===== src/rtl/pipeline_control.sv =====
// Pipeline sequencing and hazard control: run/step/drain FSM, load-use stall
// detection, branch flush, halt retirement and an enabled-cycle counter.
module pipeline_control #(
  parameter int unsigned NB_REG_ADDR  = 5,
  parameter int unsigned NB_CYCLE     = 32,
  parameter int unsigned DRAIN_CYCLES = 4
) (
  input  logic                   i_clk,
  input  logic                   i_rst,
  input  logic                   i_start,
  input  logic                   i_mode,
  input  logic                   i_step,
  input  logic                   i_halt_decoded,
  input  logic                   i_branch_taken,
  input  logic                   i_id_ex_mem_read,
  input  logic [NB_REG_ADDR-1:0] i_id_ex_rt,
  input  logic [NB_REG_ADDR-1:0] i_if_id_rs,
  input  logic [NB_REG_ADDR-1:0] i_if_id_rt,
  output logic                   o_pipe_enable,
  output logic                   o_pc_write,
  output logic                   o_if_id_write,
  output logic                   o_if_id_flush,
  output logic                   o_id_ex_bubble,
  output logic                   o_running,
  output logic                   o_done,
  output logic [NB_CYCLE-1:0]    o_cycle_count
);

  localparam int unsigned NB_DRAIN = (DRAIN_CYCLES > 1) ? $clog2(DRAIN_CYCLES) : 1;
  localparam logic [NB_DRAIN-1:0] DRAIN_LOAD = NB_DRAIN'(DRAIN_CYCLES - 1);

  typedef enum logic [2:0] {
    ST_IDLE,
    ST_RUN,
    ST_STEP_WAIT,
    ST_STEP_EXEC,
    ST_DRAIN,
    ST_DONE
  } state_e;

  state_e               state_q, state_d;
  logic [NB_DRAIN-1:0]  drain_cnt_q, drain_cnt_d;
  logic [NB_CYCLE-1:0]  cycle_q, cycle_d;
  logic                 load_use;

  // Load-use hazard: a load in EX writes a non-zero register read by ID.
  always_comb begin
    load_use = i_id_ex_mem_read && (i_id_ex_rt != '0) &&
               ((i_id_ex_rt == i_if_id_rs) || (i_id_ex_rt == i_if_id_rt));
  end

  // Next-state and combinational stage controls.
  always_comb begin
    state_d        = state_q;
    drain_cnt_d    = drain_cnt_q;
    o_pipe_enable  = 1'b0;
    o_pc_write     = 1'b0;
    o_if_id_write  = 1'b0;
    o_if_id_flush  = 1'b0;
    o_id_ex_bubble = 1'b0;
    case (state_q)
      ST_IDLE: begin
        if (i_start) state_d = i_mode ? ST_STEP_WAIT : ST_RUN;
      end
      ST_RUN, ST_STEP_EXEC: begin
        o_pipe_enable = 1'b1;
        // Stall outranks halt and branch; a held halt is retried next cycle.
        if (load_use) begin
          o_id_ex_bubble = 1'b1;
        end else if (i_halt_decoded) begin
          o_if_id_write = 1'b1;
          o_if_id_flush = 1'b1;
          state_d       = ST_DRAIN;
          drain_cnt_d   = DRAIN_LOAD;
        end else begin
          o_pc_write    = 1'b1;
          o_if_id_write = 1'b1;
          o_if_id_flush = i_branch_taken;
        end
        if ((state_q == ST_STEP_EXEC) && (state_d != ST_DRAIN)) state_d = ST_STEP_WAIT;
      end
      ST_STEP_WAIT: begin
        if (i_step) state_d = ST_STEP_EXEC;
      end
      ST_DRAIN: begin
        o_pipe_enable = 1'b1;
        o_if_id_write = 1'b1;
        o_if_id_flush = 1'b1;
        if (drain_cnt_q == '0) state_d = ST_DONE;
        else drain_cnt_d = drain_cnt_q - NB_DRAIN'(1);
      end
      ST_DONE: begin
        state_d = ST_DONE;
      end
      default: begin
        state_d = ST_IDLE;
      end
    endcase
  end

  // Saturating count of enabled cycles.
  always_comb begin
    cycle_d = cycle_q;
    if (o_pipe_enable && (cycle_q != '1)) cycle_d = cycle_q + NB_CYCLE'(1);
  end

  // State, drain counter and cycle counter registers with synchronous reset.
  always_ff @(posedge i_clk) begin
    if (!i_rst) begin
      state_q     <= ST_IDLE;
      drain_cnt_q <= '0;
      cycle_q     <= '0;
    end else begin
      state_q     <= state_d;
      drain_cnt_q <= drain_cnt_d;
      cycle_q     <= cycle_d;
    end
  end

  // Status flags decoded from the state register.
  always_comb begin
    o_running     = (state_q != ST_IDLE) && (state_q != ST_DONE);
    o_done        = (state_q == ST_DONE);
    o_cycle_count = cycle_q;
  end

endmodule


===== config.mk =====
export PLATFORM = ihp-sg13g2
export DESIGN_NAME = pipeline_control
export DESIGN_NICKNAME = d
export VERILOG_FILES = /design/src/rtl/pipeline_control.sv
export SDC_FILE = /design/constraint.sdc
export NUM_CORES = 1
export LEC_CHECK = 0
export BUFFER_PORTS_ARGS = -buffer_cell sg13g2_buf_1
export CORE_MARGIN = 25
export CORE_UTILIZATION = 40
export DETAILED_ROUTE_END_ITERATION = 8
export HOLD_SLACK_MARGIN = 0.15
export PLACE_DENSITY = 0.7
export SLEW_MARGIN = 15
export SYNTH_ARGS = -nofsm -noshare
export SYNTH_HDL_FRONTEND = slang
export SYNTH_SLANG_ARGS = --single-unit

===== constraint.sdc =====
create_clock -name i_clk -period 1.45 [get_ports i_clk]
set_input_delay 0.2175 -clock i_clk [delete_from_list [all_inputs] [get_ports i_clk]]
set_output_delay 0.2175 -clock i_clk [all_outputs]
set_load 0.01 [all_outputs]

==> flow_metrics.py, run 1 <==
metrics = {
    "outcome": {
        "outcome": "finished clean",
    },
    "routing": {
        "detail-route-antenna-nets": 0,
        "wl_metal2_um": 5337,
        "highest_layer": "Metal4",
        "dr_wl_metal3_um": 4046,
        "drt_iter0_markers": 97,
        "dr.pass1.iters": 4,
        "drt-wirelength-per-cell_um": 22.21,
        "drcViolationCount": 0,
        "wl_um": 9549,
        "vias": 2367,
        "via_per_inst": 5.505,
        "wl_metal4_um": 165,
    },
    "sta": {
        "fin_crit_sh": 0.9456,
        "finalSetupViolCount": 0,
        "tightest_slew_ns": 0.2228,
        "fmax_ghz": 0.7293,
        "worst_slew_margin_rel": 0.9111,
        "timing_hold_violations_final": 0,
        "fin_skew_ns": 0.008130,
        "setup_ws_ns": 0.07887,
        "slew_viol_final": 0,
        "rsz0062_at_grt": "yes",
        "fin_crit_ns": 1.371,
        "drv_fanout": 0,
    },
    "clock_network": {
        "clkLatencyLatePin_ns": 0.24,
        "numCtsBuffers": 9,
        "root_buffer": "buf_4",
        "cts_tree": "built",
        "postCtsHoldBufs": 0,
        "worst_setup_hold_path_clk_slew_ns": 0.04,
        "clock_sinks": 37,
        "clockBufferDepth": 2,
        "clock_tree.htree_level_count": 3,
    },
    "place": {
        "portBuffers": 61,
        "place_hpwl_um": 7793,
        "place_inst": 405,
        "place.gp.congestion": 0.4936,
        "dpl_worst_slack_ns": -0.04541,
    },
    "critical_path": {
        "r2r_setup_slack_ns": 0.08,
        "crit_type": "flip-flop to flip-flop",
        "cp_slowest_stage_delay_ns": 0.28,
        "crit_family": "simple AND/OR/NAND/NOR gates",
        "critPathArrivalTime_ns": 1.48,
        "crit_path_end_kind": "flip-flop",
        "reg2reg_depth": 8,
        "cp-start-kind": "flip-flop",
        "path_cells": "nand4_1 -> buf_2 -> or4_1 -> nor4_2 -> buf_8 -> buf_1 -> nor4_1 -> mux2_1",
        "critPathBufInv": 3,
        "slowest_stage": "or4_1",
        "cp_num_cells": 8,
        "cp_max_fo": 5,
        "cp.required_ns": 1.56,
    },
    "logic_synthesis": {
        "synth-main-ff-cell": "dfrbpq_1",
        "syn_inst": 280,
        "synth_top_area_frac": 0.4231,
        "yosys-top-cells-area": "dfrbpq_1, o21ai_1, mux2_1, and2_1, nor2_1",
        "synth-seq-cells": 37,
        "synth.largest_area_cell": "dfrbpq_1",
        "syn_area_um2": 4284,
        "ys_types": 30,
        "seq_area_frac_synth": 0.4231,
        "avgSynthCellArea_um2": 15.30,
        "yosysWarnings": 1,
    },
    "floorplan": {
        "row_count": 26,
        "die_w_um": 153.5,
        "coreArea_um2": 10100,
        "dieArea_um2": 23560,
        "taps": 0,
        "num_io_pins": 62,
        "start_util": 0.4243,
        "die_h_um": 153.5,
    },
    "layout": {
        "nets": 448,
        "area_delta_synth_final_pct": 27.36,
        "layout_commonest_cell": "buf_1",
        "final_cell_mix": "buf_1, tiehi, dfrbpq_1, nor2_1, o21ai_1",
        "final_cells": 430,
        "antenna_cells": 0,
        "drive_gt1_frac": 0.06047,
    },
    "power": {
        "vdd_drop_max_mv": 3.893,
        "p_leak_nw": 303.4,
        "cellPowerDensity_nw_per_um2": 392.8,
    },
    "flow_run": {
        "maxCapViolCount": 0,
    },
    "min_path": {
        "min_path_type": "input pin to flip-flop",
        "min_path_cells": 4,
    },
    "grt": {
        "antenna_found_initial": 0,
        "grt_overflow": 0,
        "grt_pass1_vias": 2421,
        "grt_usage": 0.05683,
        "grt_pass1_wl_um": 15140,
        "grt_start_max_net_pins": 9,
    },
}
[final timing paths]
| path | endpoint | from |
|---|---|---|
| max | o_cycle_count[12] | o_cycle_count[5] |
| min | state_q[1] | i_mode |
| max reg2reg | o_cycle_count[12] | o_cycle_count[5] |
| min reg2reg | drain_cnt_q[1] | drain_cnt_q[1] |
[report_power, final]
part | total [mW] | internal (mW) | switching (mW)
clock | 0.518 | 0.264 | 0.254
combinational | 0.201 | 0.0811 | 0.120
sequential | 1.42 | 1.41 | 0.0148
total | 2.14 | 1.75 | 0.389
[repair_timing]
item                                    in CTS  in global routing
resized for setup                            0                  2
setup buffers                                2                  7
pin swaps                                    2                  7
endpoints found under the setup margin       9                 16
[worst min-delay path: stages]
cell	delay, ns
buf_1	0.06
nand3_1	0.04
nand2b_1	0.06
and4_1	0.09
[synthesized netlist by cell type (2+ instances only)]
cell type	n
a21oi_1	20
a221oi_1	3
a22oi_1	2
and2_1	21
and3_1	3
and4_1	4
buf_1	12
dfrbpq_1	37
inv_1	10
mux2_1	12
nand2_1	9
nand2b_1	5
nand3_1	16
nand3b_1	2
nand4_1	15
nor2_1	26
nor2b_1	2
nor3_1	20
nor4_1	3
nor4_2	3
o21ai_1	25
or3_1	8
or4_1	6
xor2_1	10
[per-layer routing]
layer	track usage	vias up
Metal1	-	1305
Metal2	0.1486	1028
Metal3	0.08588	34
Metal4	0	0
Metal5	0	-
[cell type report]
type | instances | area, um2
Multi-Input combinational cell | 218 | 2284
Sequential cell | 37 | 1822
Clock inverter | 3 | 16.33
Tie cell | 37 | 268.5
Inverter | 10 | 54.43
Timing Repair Buffer | 112 | 851.0
Fill cell | 609 | 4639
Clock buffer | 13 | 159.7
[state kept, by name, indices dropped and copies added (netlist names)]
name	cells
state_q	3
o_cycle_count	32
drain_cnt_q	2
[logic make-up after synthesis]
family,Yosys count,synth area share
AND/OR/NAND/NOR,146,0.3380
AO/OA/AOI/OAI,50,0.1105
flip-flops,37,0.4231
buffers and inverters,24,0.04193
multiplexers,12,0.05083
XOR/XNOR,10,0.03388
other,1,0.001694
[metrics by stage]
step	TNS [ns]	hold slack (ns)	utilization	power, mW	cell area [um2]
floorplan	0	0.2971	-	1.550	4552
global placement	0	0.3141	0.5133	1.625	5182
detailed placement	-0.2080	0.3211	0.5133	1.630	5182
CTS	0	0.2464	0.5338	2.149	5389
global route	-0.06912	0.2603	0.5404	2.232	5456
finish	0	0.2590	0.5404	2.143	5456
(Power assumes the default switching activity.)
==> run 2, diff against run 1 <==
- CORE_UTILIZATION: 40 -> 25
- PLACE_DENSITY: 0.7 -> 0.49
==> flow_metrics.py, run 2 (synthesis gave the netlist of run 1 again) <==
metrics = {
    "layout": {
        "largest_reg_flops": 32,
        "drive_gt1_frac": 0.07425,
        "final_cell_mix": "buf_1, tiehi, dfrbpq_1, nor2_1, o21ai_1",
        "final_cells": 431,
        "utilization": 0.3275,
        "nets": 449,
        "layout_commonest_cell": "buf_1",
        "area_delta_synth_final_pct": 27.83,
        "antenna_cells": 0,
        "design_area_um2": 5476,
        "fill_cells": 1161,
    },
    "routing": {
        "wl_um": 10310,
        "dr.pass1.iters": 4,
        "via_per_inst": 5.443,
        "drt-wirelength-per-cell_um": 23.93,
        "vias": 2346,
        "dr_wl_metal3_um": 4678,
        "drt_iter0_markers": 103,
        "wl_metal2_um": 5518,
        "wl_metal4_um": 115,
        "detail-route-antenna-nets": 0,
        "drcViolationCount": 0,
    },
    "floorplan": {
        "die_w_um": 180.9,
        "row_count": 34,
        "start_util": 0.2562,
        "taps": 0,
        "coreArea_um2": 16720,
        "dieArea_um2": 32720,
        "num_io_pins": 62,
        "die_h_um": 180.9,
    },
    "grt": {
        "grt_pass1_vias": 2464,
        "grt_start_max_net_pins": 9,
        "grt_overflow": 0,
        "antenna_found_initial": 0,
        "grt_usage": 0.04288,
        "grt_pass1_wl_um": 15960,
    },
    "critical_path": {
        "crit_path_end_kind": "flip-flop",
        "r2r_setup_slack_ns": 0.11,
        "timing.rr.start": "o_cycle_count[12]",
        "cp_max_fo": 4,
        "crit_type": "flip-flop to flip-flop",
        "timing.rr.end": "o_cycle_count[18]",
        "reg2reg_depth": 6,
        "cp-start-kind": "flip-flop",
        "critPathArrivalTime_ns": 1.45,
        "cp.required_ns": 1.56,
    },
    "place": {
        "dpl_worst_slack_ns": 0.04531,
        "placed_cell_area_um2": 5182,
        "place_inst": 405,
        "portBuffers": 61,
        "place.gp.congestion": 0.4807,
        "place_hpwl_um": 8319,
    },
    "clock_network": {
        "postCtsHoldBufs": 0,
        "cts_tree": "built",
        "worst_setup_hold_path_clk_slew_ns": 0.04,
        "root_buffer": "buf_4",
        "numCtsBuffers": 9,
        "clock_sinks": 37,
        "clock_tree.htree_level_count": 3,
        "clockBufferDepth": 2,
        "clkLatencyLatePin_ns": 0.23,
    },
    "sta": {
        "slew_viol_final": 0,
        "fin_crit_ns": 1.341,
        "tightest_slew_ns": 0.2260,
        "fin_crit_sh": 0.9252,
        "fin_skew_ns": 0.01092,
        "fmax_ghz": 0.7454,
        "worst_slew_margin_rel": 0.9099,
        "rsz0062_at_grt": "yes",
        "drv_fanout": 0,
        "setup_tns_ns": 0,
        "timing_hold_violations_final": 0,
        "setup_ws_ns": 0.1085,
        "finalSetupViolCount": 0,
    },
    "min_path": {
        "min_path_cells": 3,
        "min_from": "i_rst",
        "min_path_type": "input pin to flip-flop",
        "whs_endpoint": "o_cycle_count[1]",
    },
    "power": {
        "cellPowerDensity_nw_per_um2": 390.5,
        "vdd_drop_max_mv": 4.470,
        "p_leak_nw": 710.1,
    },
    "outcome": {
        "outcome": "finished clean",
    },
    "flow_run": {
        "maxCapViolCount": 0,
    },
}
## run 2: cell count changes in the layout (fill, tap and decap cells not counted), sizes merged
cell | previous run | this run
buf | 125 | 126
## run 2: through the flow
step | total power [mW] | hold slack, ns
after floorplan | 1.550 | 0.2971
after global placement | 1.626 | 0.3075
after detailed placement | 1.627 | 0.3166
after CTS | 2.162 | 0.2570
after global routing | 2.235 | 0.2657
final | 2.138 | 0.2706
## run 2: layer usage
layer   share of wire  track usage  vias up
Metal1              -            -     1305
Metal4          0.011            0        0
Metal5              0            0        -
Metal2           0.54       0.1019     1030
Metal3           0.45      0.07258       11
## run 2: timing repair
item	CTS	global route
setup buffers	0	10
endpoints found under the setup margin	0	23
gates resized for setup	0	10
## run 2: worst max path at each step
stage,startpoint,end,cells past startpoint
floorplan,o_cycle_count[4],o_cycle_count[26],5
global placement,o_cycle_count[7],o_cycle_count[21],6
detailed placement,o_cycle_count[7],o_cycle_count[30],6
CTS,o_cycle_count[7],o_cycle_count[30],6
global route,o_cycle_count[12],o_cycle_count[18],6
finish,o_cycle_count[12],o_cycle_count[18],6
## run 2: power breakdown
group	internal (mW)	switching [mW]
logic	0.0718	0.113
registers	1.41	0.0165
clock network	0.265	0.264
## run 2: area by class of cell
| class | instances | area, um2 | share of cell area |
|---|---|---|---|
| clock inverter | 3 | 16.33 | 0.002982 |
| tie | 37 | 268.5 | 0.04904 |
| inverter | 10 | 54.43 | 0.009940 |
| sequential | 37 | 1825 | 0.3333 |
| clock buffer | 13 | 159.7 | 0.02916 |
| timing repair buffer | 113 | 852.8 | 0.1557 |
| multi-input combinational | 218 | 2299 | 0.4198 |
## run 2: worst max-delay path, stage by stage, from the launching register on
cell      delay, ns
dfrbpq_1       0.21
nand3_1        0.17
nor4_2         0.23
buf_1          0.14
nand4_1        0.15
nor2_1         0.12
mux2_1         0.19
